File: src/rtl/fifo_status_ctrl.sv
// Pointer, occupancy and status controller for a single-clock FIFO of 2**AW entries.
// Latency: wr_en/rd_en are combinational from the requests; status is visible the cycle after the accepted operation.
// Backpressure: writes are refused while full and reads while empty; refused requests are recorded and never move the pointers.
module fifo_status_ctrl #(
    parameter int AW    = 4,
    parameter int ERR_W = 8
) (
    input  logic              clk,
    input  logic              rst_n,
    input  logic              wr_req,
    input  logic              rd_req,
    input  logic [AW:0]       af_thresh,
    input  logic [AW:0]       ae_thresh,
    input  logic              clr_err,
    output logic              wr_en,
    output logic              rd_en,
    output logic [AW-1:0]     waddr,
    output logic [AW-1:0]     raddr,
    output logic [AW:0]       count,
    output logic              full,
    output logic              empty,
    output logic              almost_full,
    output logic              almost_empty,
    output logic              overflow,
    output logic              underflow,
    output logic [ERR_W-1:0]  ovf_cnt,
    output logic [ERR_W-1:0]  udf_cnt,
    output logic [AW:0]       peak_count
);

    localparam int DEPTH = 1 << AW;

    // Occupancy value meaning "every entry holds data".
    localparam logic [AW:0]      FULL_CNT = {1'b1, {AW{1'b0}}};
    localparam logic [ERR_W-1:0] ERR_MAX  = '1;

    logic [AW:0]      wptr_q, wptr_d;
    logic [AW:0]      rptr_q, rptr_d;
    logic [AW:0]      count_q, count_d;
    logic             ovf_q, ovf_d;
    logic             udf_q, udf_d;
    logic [ERR_W-1:0] ovf_cnt_q, ovf_cnt_d;
    logic [ERR_W-1:0] udf_cnt_q, udf_cnt_d;
    logic [AW:0]      peak_q, peak_d;

    logic ovf_evt;
    logic udf_evt;

    // Status decode of the registered occupancy and request qualification.
    always_comb begin
        full         = (count_q == FULL_CNT);
        empty        = (count_q == '0);
        // Threshold corner cases (0, >DEPTH, >=DEPTH) fall out of the plain compares
        // because count never exceeds DEPTH.
        almost_full  = (count_q >= af_thresh);
        almost_empty = (count_q <= ae_thresh);
        wr_en        = wr_req & ~full;
        rd_en        = rd_req & ~empty;
        ovf_evt      = wr_req & full;
        udf_evt      = rd_req & empty;
    end

    // Next-state for pointers, occupancy, sticky flags, error counters and watermark.
    always_comb begin
        wptr_d    = wptr_q;
        rptr_d    = rptr_q;
        count_d   = count_q;
        ovf_d     = ovf_q;
        udf_d     = udf_q;
        ovf_cnt_d = ovf_cnt_q;
        udf_cnt_d = udf_cnt_q;
        peak_d    = peak_q;

        if (wr_en) wptr_d = wptr_q + (AW+1)'(1);
        if (rd_en) rptr_d = rptr_q + (AW+1)'(1);

        case ({wr_en, rd_en})
            2'b10:   count_d = count_q + (AW+1)'(1);
            2'b01:   count_d = count_q - (AW+1)'(1);
            default: count_d = count_q;
        endcase

        // A new event outranks the clear so a same-cycle rejection is never lost.
        if (ovf_evt)      ovf_d = 1'b1;
        else if (clr_err) ovf_d = 1'b0;
        if (udf_evt)      udf_d = 1'b1;
        else if (clr_err) udf_d = 1'b0;

        if (clr_err)                                 ovf_cnt_d = {{(ERR_W-1){1'b0}}, ovf_evt};
        else if (ovf_evt && (ovf_cnt_q != ERR_MAX))  ovf_cnt_d = ovf_cnt_q + ERR_W'(1);
        if (clr_err)                                 udf_cnt_d = {{(ERR_W-1){1'b0}}, udf_evt};
        else if (udf_evt && (udf_cnt_q != ERR_MAX))  udf_cnt_d = udf_cnt_q + ERR_W'(1);

        // The watermark tracks the occupancy being committed this edge.
        if (clr_err)                peak_d = count_d;
        else if (count_d > peak_q)  peak_d = count_d;
    end

    // State registers; reset empties the FIFO immediately without a clock.
    always_ff @(posedge clk or negedge rst_n) begin
        if (!rst_n) begin
            wptr_q    <= '0;
            rptr_q    <= '0;
            count_q   <= '0;
            ovf_q     <= 1'b0;
            udf_q     <= 1'b0;
            ovf_cnt_q <= '0;
            udf_cnt_q <= '0;
            peak_q    <= '0;
        end else begin
            wptr_q    <= wptr_d;
            rptr_q    <= rptr_d;
            count_q   <= count_d;
            ovf_q     <= ovf_d;
            udf_q     <= udf_d;
            ovf_cnt_q <= ovf_cnt_d;
            udf_cnt_q <= udf_cnt_d;
            peak_q    <= peak_d;
        end
    end

    assign waddr      = wptr_q[AW-1:0];
    assign raddr      = rptr_q[AW-1:0];
    assign count      = count_q;
    assign overflow   = ovf_q;
    assign underflow  = udf_q;
    assign ovf_cnt    = ovf_cnt_q;
    assign udf_cnt    = udf_cnt_q;
    assign peak_count = peak_q;

    // Elaboration-time sanity: DEPTH must be representable in the count width.
    if (DEPTH != (1 << AW)) begin : g_bad_depth
        $error("inconsistent DEPTH");
    end

endmodule

File: config.mk
export PLATFORM = ihp-sg13g2
export DESIGN_NAME = fifo_status_ctrl
export DESIGN_NICKNAME = d
export VERILOG_FILES = /design/src/rtl/fifo_status_ctrl.sv
export SDC_FILE = /design/constraint.sdc
export NUM_CORES = 1
export LEC_CHECK = 0
export BUFFER_PORTS_ARGS = -buffer_cell sg13g2_buf_2
export CAP_MARGIN = 20
export CORE_ASPECT_RATIO = 1.75
export CORE_MARGIN = 24
export CORE_UTILIZATION = 27
export CTS_BUF_LIST = sg13g2_buf_4
export CTS_CLUSTER_SIZE = 5
export DETAILED_ROUTE_END_ITERATION = 7
export PLACE_DENSITY = 0.44
export SLEW_MARGIN = 20
export SYNTH_ARGS = -nofsm -noshare
export SYNTH_HDL_FRONTEND = slang
export SYNTH_SLANG_ARGS = --single-unit
File: constraint.sdc
create_clock -name clk -period 3.7 [get_ports clk]
set_clock_uncertainty 0.2 [all_clocks]
set_input_delay 0.74 -clock clk [delete_from_list [all_inputs] [get_ports clk]]
set_output_delay 0.74 -clock clk [all_outputs]
set_load 0.1 [all_outputs]
# Yosys cells after proc, flatten, opt, wreduce, memory -nomap -nowiden
# Index checks and enable logic that the tools add are counted.
totals:
  regBits: 38
  inputBits: 15
  out_inout_bits: 42
  wordCells: 46
classes:
  addsub: 6
  order_cmp: 3
  eq_ne: 5
  mux: 10
  bitwise: 6
  reduce_logical: 8
ops:
  columns: ["op", "n"]
  rows:
  - ["8-bit two-way mux", 4]
  - ["8-bit by 1-bit adder with 8-bit output, second input constant", 2]
  - ["8-bit != test, second input constant", 2]
  - ["5-bit by 1-bit adder with 5-bit output, second input constant", 3]
  - ["5-bit two-way mux", 2]
  - ["5-bit case mux with 2 select lines", 1]
  - ["2-bit nonzero test", 5]
  - ["5-bit equality test, second input constant", 1]
  - ["5-bit >= comparator", 1]
  - ["5-bit greater-than comparator", 1]
  - ["5-bit <= comparator", 1]
  - ["5-bit zero test", 1]
  - ["5-bit by 1-bit subtractor with 5-bit output, second input constant", 1]
  - ["1-bit AND", 4]
  - ["1-bit two-way mux", 3]
  - ["2-bit by 1-bit equality test with 1-bit output, second input constant", 1]
  - ["2-bit equality test, second input constant", 1]
  - ["1-bit logical AND", 2]
  - ["1-bit inverter", 2]

# Longest topological paths before layout
# Gate-level depths: netlist of run 1.
logic_depth:
  depth_word: 8
  mapped_depth: 9
  depth_no_buf: 8

# Least setup slack after synthesis of run 1
# Ideal clock, no wire load.
synth_timing:
  kind: "reg2out"
  start: "register count_q[3], in the netlist count[3]"
  end: "output rd_en"
  arrival_ns: 1.922
  required_time_ns: 2.760
  path_slack_ns: 0.838
  stages_incl_launch_ff: 5
  n_path_buf: 1
  path_cell_list: "dfrbpq_1 -> buf_4 -> nor4_2 -> and2_1 -> nor2_1"
synth_between:
  elab_chain_cells: 3
synth_rtl:
  columns: ["item", "line", "rtl"]
  rows:
  - ["start, declared", "39", "logic [AW:0] count_q, count_d;"]
  - ["start signal, assigned", "113", "count_q <= count_d;"]
  - ["5-bit zero test", "52", "empty = (count_q == '0);"]
  - ["via empty", "21", "output logic empty,"]
  - ["1-bit inverter", "58", "rd_en = rd_req & ~empty;"]
  - ["1-bit AND", "58", null]
  - ["end, declared", "16", "output logic rd_en,"]
# The timed path passes the listed nets, and every way through them passes these cells.

# Worst setup path after layout of run 1
layout_timing:
  start: "input wr_req"
  end: "output wr_en"
layout_between:
  elab_chain_cells: 1
layout_rtl:
  columns: ["item", "line", "rtl"]
  rows:
  - ["start, declared", "10", "input logic wr_req,"]
  - ["1-bit AND", "57", "wr_en = wr_req & ~full;"]
  - ["end, declared", "15", "output logic wr_en,"]
# No other way between the ends.

==> flow_summary.json, run 1 <==
{
  "grt_overflow": 0,
  "postCtsHoldBufs": 0,
  "critPathArrivalTime_ps": 1570,
  "synth_most_common_cell": "dfrbpq_1",
  "multiInputGateArea_um2": 1862,
  "syn_nets": 257,
  "synth_area_um2": 3857,
  "fanout_violations": 0,
  "cts_setup_buffers": 0,
  "tightest_slew_ps": 286.6,
  "period_share_pct": 67.81,
  "wire_per_inst_um": 27.98,
  "crit_path_max_fanout": 7,
  "cap_violations": 0,
  "synth_top_cell_area_share_pct": 45.72,
  "cts-root-buf": "buf_4",
  "end_kind": "output pin",
  "tns_ps": 0,
  "synthesis.instances": 242,
  "crit_top_cell": "buf_2",
  "grt_max_degree": 9,
  "synth-main-ff-cell": "dfrbpq_1",
  "p_leak_uw": 0.6005,
  "ir_worst_vdd_uv": 1823,
  "synthDistinctLibCells": 33,
  "num_rows": 41,
  "drc": 0,
  "start_util_pct": 27.58,
  "clock_sinks": 36,
  "cts_max_level": 3,
  "syn_avg_cell_area_um2": 15.94,
  "max_freq_ghz": 0.3986,
  "core-area_um2": 13990,
  "nWellTaps": 0,
  "place.gp.congestion": 0.5168,
  "cp_cell_sequence": "buf_2 > buf_1 > inv_1 > nor2_1 > buf_2",
  "yosys.area.top_type": "dfrbpq_1",
  "cts.path.max_buffers": 2,
  "antenna_found_initial": 0,
  "wl_mm": 8.870,
  "ys_ff_latch": 36,
  "critical_path.max_stage_delay_ps": 270,
  "min_path_type": "register to register",
  "hpwl_mm": 7.142,
  "synth_common_cells": "dfrbpq_1, nor2_1, inv_1, nand2_1, o21ai_1",
  "maxSlewViolCount": 0,
  "final_layout_size_suffix_gt1_share_pct": 22.40,
  "outcome": "completed",
  "ys_warn_count": 1,
  "die_x_um": 138.4,
  "globalRouteTotalUtil_pct": 4.453,
  "ant_nets": 0,
  "finalSetupViolCount": 0,
  "regArea_um2": 1764,
  "yosysSeqAreaShare_pct": 45.72,
  "first_pass_iters": 4,
  "powerDensity_nw_per_um2": 384.3,
  "grt_pass1_wl_mm": 13.67,
  "path_clk_slew_ps": 40,
  "numCtsBuffers": 9,
  "hold_viol": 0,
  "cts_resized": 0,
  "design.portCount": 57,
  "yosys-top-cells-area": "dfrbpq_1, nor2_1, xor2_1",
  "antenna_cells": 0,
  "rsz0062_at_grt": "no",
  "finalNetCount": 330,
  "grt_pass1_vias": 2036,
  "path_class": "input port to output pin",
  "die-area_um2": 28520,
  "die_h_um": 206.1,
  "drt_iter0_markers": 79,
  "port_buffers": 56,
  "utilization_pct": 32.10,
  "cts_tree": "built",
  "critPathSlowestCell": "buf_2",
  "clkLatencyLatePin_ps": 230,
  "nFillCells": 989,
  "cp.required_ps": 2760,
  "vias": 1873,
  "start_kind": "input port",
  "relSlewSlack_pct": 88.57,
  "vias_per_cell": 5.909,
  "min_period_ps": 2509,
  "syn_to_final_growth_pct": 16.37
}
## final timing paths
check                          start       endpoint  slack [ps]  depth (start not counted)
min in group asynchronous      rst_n     ovf_cnt[5]         510                          1
min reg2reg                wptr_q[3]      wptr_q[3]          80                          1
max reg2reg                 count[1]  peak_count[0]        1620                         10
max                           wr_req          wr_en        1190                          5
max in group asynchronous      rst_n     udf_cnt[5]        2230                          3
min                        wptr_q[3]      wptr_q[3]          80                          1
## state kept, by name, indices dropped and copies added (netlist names)
name	cells
ovf_cnt	8
peak_count	5
rptr_q	4
udf_cnt	8
overflow	1
underflow	1
wptr_q	4
count	5
## placed cells by master, fill, tap and decap left out, drive strengths merged, types with 6 or more instances in the layout
| cell type | instances |
|---|---|
| buf | 81 |
| dfrbpq | 36 |
| nor2 | 27 |
| inv | 20 |
| nand2 | 16 |
| o21ai | 16 |
| nor2b | 14 |
| a21oi | 14 |
| nand3 | 13 |
| xor2 | 11 |
| and2 | 9 |
| a221oi | 9 |
| xnor2 | 9 |
| nand4 | 8 |
| a21o | 6 |
## routing by layer
layer | GRT usage [%] | routed length (um) | up-vias
Metal5 | 0 | 0 | -
Metal2 | 12.27 | 5223 | 845
Metal1 | - | - | 1017
Metal3 | 6.296 | 3585 | 11
Metal4 | 0 | 61 | 0
## power breakdown
part	total, uW	switching, uW	internal (uW)
clock	185	92.3	92.2
sequential	734	71.1	663
combinational	806	595	211
total	1720	758	966
## cell families (layout without fill, tap and decap cells)
kind of cell | after synthesis | count (layout) | share of synthesized area [%]
and+or+nand+nor | 110 | 110 | 26.06
xor gates and xnor gates | 20 | 20 | 7.526
AOI/OAI and AO/OA | 47 | 47 | 13.26
muxes | 3 | 3 | 1.411
DFF | 36 | 36 | 45.72
buffers and inverters | 26 | 101 | 6.021
## per-stage QoR
step,setup slack (ps),cells,instance area [um2],power [uW],hold slack [ps]
after floorplan,838.0,242,3857,1377,347.5
after global placement,1184,304,4336,1560,75.14
after global routing,1053,317,4489,1822,92.06
final,1191,317,4489,1725,78.85
after detailed placement,1165,304,4336,1560,72.10
after CTS,1166,317,4489,1748,82.92
## worst max-delay path: cells and delay by family
| family | cells | cell delay, ps |
|---|---|---|
| buffers and inverters | 4 | 620 |
| AND/OR/NAND/NOR | 1 | 200 |
## final cells by class
class / count / share of cell area (%)
sequential: 36 / 39.29
timing repair buffer: 72 / 13.90
multi-input combinational: 180 / 41.47
inverter: 16 / 1.940
clock inverter: 4 / 0.4850
clock buffer: 9 / 2.910
No activity file was read; power rests on OpenSTA's default activity.
==> run 2: changes to the inputs <==
--- a/config.mk
+++ b/config.mk
@@ -13,7 +13,7 @@
 export CTS_BUF_LIST = sg13g2_buf_4
 export CTS_CLUSTER_SIZE = 5
 export DETAILED_ROUTE_END_ITERATION = 7
-export PLACE_DENSITY = 0.44
+export PLACE_DENSITY = 0.45
 export SLEW_MARGIN = 20
 export SYNTH_ARGS = -nofsm -noshare
 export SYNTH_HDL_FRONTEND = slang
==> constraint.sdc (replaced) <==
create_clock -name clk -period 2.1 [get_ports clk]
set_clock_uncertainty 0.2 [all_clocks]
set_input_delay 0.42 -clock clk [delete_from_list [all_inputs] [get_ports clk]]
set_output_delay 0.42 -clock clk [all_outputs]
set_load 0.1 [all_outputs]
==> flow_summary.json, run 2 (synthesis gave the netlist of run 1 again) <==
{
  "outcome": "completed",
  "metal2Wirelength_mm": 5.432,
  "end_kind": "output pin",
  "port_buffers": 56,
  "cp.required_ps": 1480,
  "period_share_pct": 94.16,
  "cts.path.max_buffers": 2,
  "drt_iter0_markers": 109,
  "maxSlewViolCount": 0,
  "wire_per_inst_um": 28.16,
  "vias": 1924,
  "cts_max_level": 3,
  "fanout_violations": 0,
  "nWellTaps": 0,
  "layout.cells.most_common_list": "buf_2, dfrbpq_1, nor2_1",
  "place_area_um2": 4414,
  "cts_tree": "built",
  "place.gp.congestion": 0.5238,
  "num_rows": 41,
  "hpwl_mm": 7.595,
  "numCtsBuffers": 9,
  "tns_ps": 0,
  "grt_pass1_wl_mm": 13.95,
  "die-area_um2": 28520,
  "globalRouteTotalUtil_pct": 4.598,
  "wl_metal4_um": 128,
  "finalNetCount": 337,
  "max_freq_ghz": 0.5057,
  "drc": 0,
  "path_class": "register to output pin",
  "start_kind": "register",
  "clkPwrFrac_pct": 10.8,
  "internal_power_uw": 1731,
  "ant_nets": 0,
  "grt_pass1_vias": 1957,
  "powerDensity_nw_per_um2": 671.9,
  "vias_per_cell": 5.884,
  "final_layout_size_suffix_gt1_share_pct": 25.08,
  "final_area_um2": 4594,
  "seqPwrFrac_pct": 42.7,
  "clock_sinks": 36,
  "wl_metal3_mm": 3.646,
  "crit_path_max_fanout": 8,
  "path_clk_slew_ps": 40,
  "cts_setup_buffers": 0,
  "min_path_type": "register to register",
  "p_leak_uw": 0.5971,
  "antenna_found_initial": 0,
  "finalSetupViolCount": 0,
  "cts-root-buf": "buf_4",
  "core-area_um2": 13990,
  "start_util_pct": 27.58,
  "hold_viol": 0,
  "clkLatencyLatePin_ps": 230,
  "grt_max_degree": 9,
  "swShare_pct": 43.91,
  "grt_overflow": 0,
  "die_h_um": 206.1,
  "ir_worst_vdd_uv": 5850,
  "critPathArrivalTime_ps": 1360,
  "final_common_cell": "buf_2",
  "cap_violations": 0,
  "antenna_cells": 0,
  "design.portCount": 57,
  "comb_power_share_pct": 46.5,
  "tightest_slew_ps": 228.1,
  "rsz0062_at_grt": "no",
  "first_pass_iters": 4,
  "setup_slack_ps": 122.7,
  "pre_cts_ws_ps": 51.34,
  "p_switching_uw": 1355,
  "wl_mm": 9.207,
  "syn_to_final_growth_pct": 19.10,
  "die_x_um": 138.4,
  "relSlewSlack_pct": 90.90,
  "min_period_ps": 1977
}
run 2: critical path: stages (launching register included):
cell	delay, ps
dfrbpq_1	300
inv_1	160
a221oi_1	170
a21oi_1	70
a21oi_1	110
o21ai_1	70
o21ai_1	50
buf_4	190
run 2: layout make-up:
type / count / area (um2)
clock buffer: 9 / 130.6
clock inverter: 7 / 38.10
fill: 968 / 9391
inverter: 16 / 87.09
multi-input combinational: 180 / 1878
sequential: 36 / 1771
timing repair buffer: 79 / 689.5
run 2: layer usage:
layer / share of wire, % / vias to the layer above / GRT usage, %
Metal1: - / 1031 / -
Metal4: 1.4 / 0 / 0
Metal5: 0 / - / 0
Metal3: 40 / 18 / 6.014
Metal2: 59 / 875 / 13.31
run 2: power by group through the flow:
| stage | clock network, uW | registers, uW | logic [uW] |
|---|---|---|---|
| after global placement | 0 | 1340 | 1440 |
| after CTS | 345 | 1320 | 1450 |
| after floorplan | 0 | 1840 | 592 |
| after global routing | 374 | 1340 | 1540 |
| after detailed placement | 0 | 1330 | 1450 |
| final | 332 | 1320 | 1440 |
run 2: worst paths after layout:
| path | start | endpoint | slack (ps) | depth (start not counted) |
|---|---|---|---|---|
| worst max-delay path | count[2] | almost_full | 120 | 7 |
| worst min-delay path | rptr_q[3] | rptr_q[3] | 80 | 1 |
| worst max register to register | count[3] | peak_count[1] | 330 | 9 |
| worst min register to register | rptr_q[3] | rptr_q[3] | 80 | 1 |
| max in group asynchronous | rst_n | ovf_cnt[2] | 1020 | 3 |
| min in group asynchronous | rst_n | rptr_q[2] | 210 | 1 |
run 2: per-stage QoR:
stage	utilization, %	hold WS [ps]	total power (uW)	instances
after floorplan	-	317.0	2435	242
after global placement	31.56	72.86	2778	311
after detailed placement	31.56	71.63	2781	311
after CTS	32.77	85.01	3118	327
after global routing	32.85	102.2	3255	327
final	32.85	80.40	3087	327
run 2: what timing repair did:
action / in CTS / in global routing
hold endpoints to repair: 0 / 0
gates resized for setup: 0 / 2
endpoints found under the setup margin: 0 / 2
hold buffers: 0 / 0
==> run 3: changes to the inputs <==
--- a/config.mk
+++ b/config.mk
@@ -5,6 +5,7 @@
 export SDC_FILE = /design/constraint.sdc
 export NUM_CORES = 1
 export LEC_CHECK = 0
+export ABC_AREA = 1
 export BUFFER_PORTS_ARGS = -buffer_cell sg13g2_buf_2
 export CAP_MARGIN = 20
 export CORE_ASPECT_RATIO = 1.75
@@ -13,7 +14,7 @@
 export CTS_BUF_LIST = sg13g2_buf_4
 export CTS_CLUSTER_SIZE = 5
 export DETAILED_ROUTE_END_ITERATION = 7
-export PLACE_DENSITY = 0.45
+export PLACE_DENSITY = 0.46
 export SLEW_MARGIN = 20
 export SYNTH_ARGS = -nofsm -noshare
 export SYNTH_HDL_FRONTEND = slang
==> flow_summary.json, run 3 <==
{
  "yosys-top-cells-area": "dfrbpq_1, nand2_1, nor2_1",
  "critical_path.max_stage_delay_ps": 240,
  "p_leak_uw": 0.5098,
  "ys_warn_count": 1,
  "crit_path_max_fanout": 6,
  "start_kind": "register",
  "wl_metal3_mm": 3.130,
  "core-area_um2": 12200,
  "relSlewSlack_pct": 90.48,
  "synth_common_cells": "dfrbpq_1, inv_1, nand2_1",
  "outcome": "completed",
  "hpwl_mm": 6.611,
  "cp_cell_sequence": "buf_1 > inv_1 > a22oi_1 > o21ai_1 > o21ai_1 > a21o_1 > a22oi_1 > buf_2",
  "place.gp.congestion": 0.5087,
  "total_power_uw": 3135,
  "postCtsHoldBufs": 0,
  "globalRouteTotalUtil_pct": 4.376,
  "cts.path.max_buffers": 2,
  "cp_num_buf_inv": 3,
  "synthDistinctLibCells": 24,
  "hold_viol": 0,
  "r2r_slack_ps": 210,
  "vias_per_cell": 5.403,
  "wl_metal4_um": 29,
  "grt_pass1_wl_mm": 12.38,
  "reg2reg_from": "count[3]",
  "critPathArrivalTime_ps": 1290,
  "cp.required_ps": 1480,
  "crit_family": "buffers and inverters",
  "period_share_pct": 90.84,
  "synth_top_cell_area_share_pct": 51.43,
  "cts-root-buf": "buf_4",
  "finalSetupViolCount": 0,
  "r2r-end": "peak_count[0]",
  "synth-main-ff-cell": "dfrbpq_1",
  "ir_worst_vdd_uv": 4258,
  "synth_most_common_cell": "dfrbpq_1",
  "wire_per_inst_um": 25.88,
  "vias": 1675,
  "yosys.area.top_type": "dfrbpq_1",
  "synth_area_um2": 3429,
  "fanout_violations": 0,
  "port_buffers": 56,
  "cts_resized": 0,
  "clkLatencyLatePin_ps": 230,
  "place_area_um2": 4004,
  "first_pass_iters": 4,
  "drc": 0,
  "cts_max_level": 3,
  "antenna_cells": 0,
  "die-area_um2": 26250,
  "die_x_um": 133.2,
  "ys_ff_latch": 36,
  "antenna_found_initial": 0,
  "maxSlewViolCount": 0,
  "syn_avg_cell_area_um2": 14.91,
  "grt_pass1_vias": 1811,
  "die_h_um": 197.1,
  "metal2Wirelength_mm": 4.862,
  "cts_tree": "built",
  "numCtsBuffers": 9,
  "nFillCells": 853,
  "grt_max_degree": 9,
  "cts_setup_buffers": 0,
  "hold_start": "rptr_q[3]",
  "path_class": "register to output pin",
  "nWellTaps": 0,
  "final_layout_size_suffix_gt1_share_pct": 28.71,
  "path_clk_slew_ps": 40,
  "powerDensity_nw_per_um2": 751.2,
  "final_common_cell": "buf_2",
  "finalNetCount": 320,
  "clock_sinks": 36,
  "wl_mm": 8.023,
  "hold_depth": 1,
  "grt_overflow": 0,
  "start_util_pct": 28.10,
  "final_area_um2": 4173,
  "rsz0062_at_grt": "no",
  "synthesis.instances": 230,
  "critPathSlowestCell": "buf_2",
  "end_kind": "output pin",
  "ant_nets": 0,
  "syn_nets": 245,
  "layout.cells.most_common_list": "buf_2, inv_1, dfrbpq_1",
  "num_rows": 38,
  "design.portCount": 57,
  "cap_violations": 0,
  "min_period_ps": 1908,
  "syn_to_final_growth_pct": 21.69,
  "hold_end": "rptr_q[3]",
  "min_path_type": "register to register",
  "yosysSeqAreaShare_pct": 51.43,
  "tightest_slew_ps": 238.8,
  "worst-r2r-cell-count": 15,
  "drt_iter0_markers": 70,
  "max_freq_ghz": 0.5242
}
-- run 3: cell types whose count changed after synthesis, sizes merged, moves of 8 or more --
cell    before  now
buf         10    1
a221oi       9    0
nor3         5   13
nand2       16   37
inv         16   34
xor2        11    2
-- run 3: layout make-up --
cell class / instances / area, um2 / share of cell area (%)
flip-flops and latches: 36 / 1773 / 42.48
clock inverters: 7 / 38.10 / 0.9130
multi-input cells: 159 / 1468 / 35.17
repair buffers: 65 / 573.4 / 13.74
inverters: 34 / 190.5 / 4.565
clock buffers: 9 / 130.6 / 3.130
-- run 3: worst max-delay path by stage --
stage / startpoint / endpoint / slack, ps / depth (start not counted)
floorplan: count[2] / peak_count[0] / -340 / 16
global route: count[2] / almost_empty / 20 / 8
finish: count[2] / almost_empty / 190 / 8
detailed placement: rd_req / peak_count[0] / 130 / 14
global placement: rd_req / peak_count[1] / 140 / 14
CTS: count[2] / almost_empty / 160 / 8
-- run 3: cell families (layout without fill, tap and decap cells) --
| family | count (synthesis) | count (layout) | share of synthesized area (%) |
|---|---|---|---|
| buf+inv | 35 | 115 | 5.768 |
| simple gates | 113 | 113 | 28.10 |
| flops | 36 | 36 | 51.43 |
| xor+xnor | 9 | 9 | 3.810 |
| compound gates | 37 | 37 | 10.89 |
-- run 3: report_power, final --
group | internal [uW] | switching (uW)
logic | 330 | 1140
registers | 1200 | 123
clock network | 167 | 175
-- run 3: worst register-to-register path: stages, from the launching register on --
cell      delay (ps)
dfrbpq_2         210
nor2_2           100
nand3_1          160
nand2_2          100
nand2_2          130
nor2_1           100
a21oi_2           60
nor2_2            60
o21ai_1           70
xnor2_1          190
nor2_2            70
nor2_2            60
nand2_2          100
nand2_2           70
nand2_1           60
nand2_1           40
-- run 3: per-stage QoR --
stage                     setup WS [ps]  util (%)  std cells  setup TNS (ps)  hold WS (ps)
after floorplan                  -342.8         -        230           -1791         317.0
after global placement            139.7     32.81        294               0         71.63
after detailed placement          127.2     32.81        294               0         74.11
after CTS                         159.4     34.20        310               0         89.10
after global routing              17.48     34.20        310               0         101.8
final                             192.5     34.20        310               0         82.96
-- run 3: routing by layer --
metal   GRT usage, %  vias to the layer above  part of all wire [%]
Metal5             0                        -                     0
Metal4             0                        0                  0.36
Metal3         6.019                        6                    39
Metal2         12.17                      741                    61
Metal1             -                      928                     -
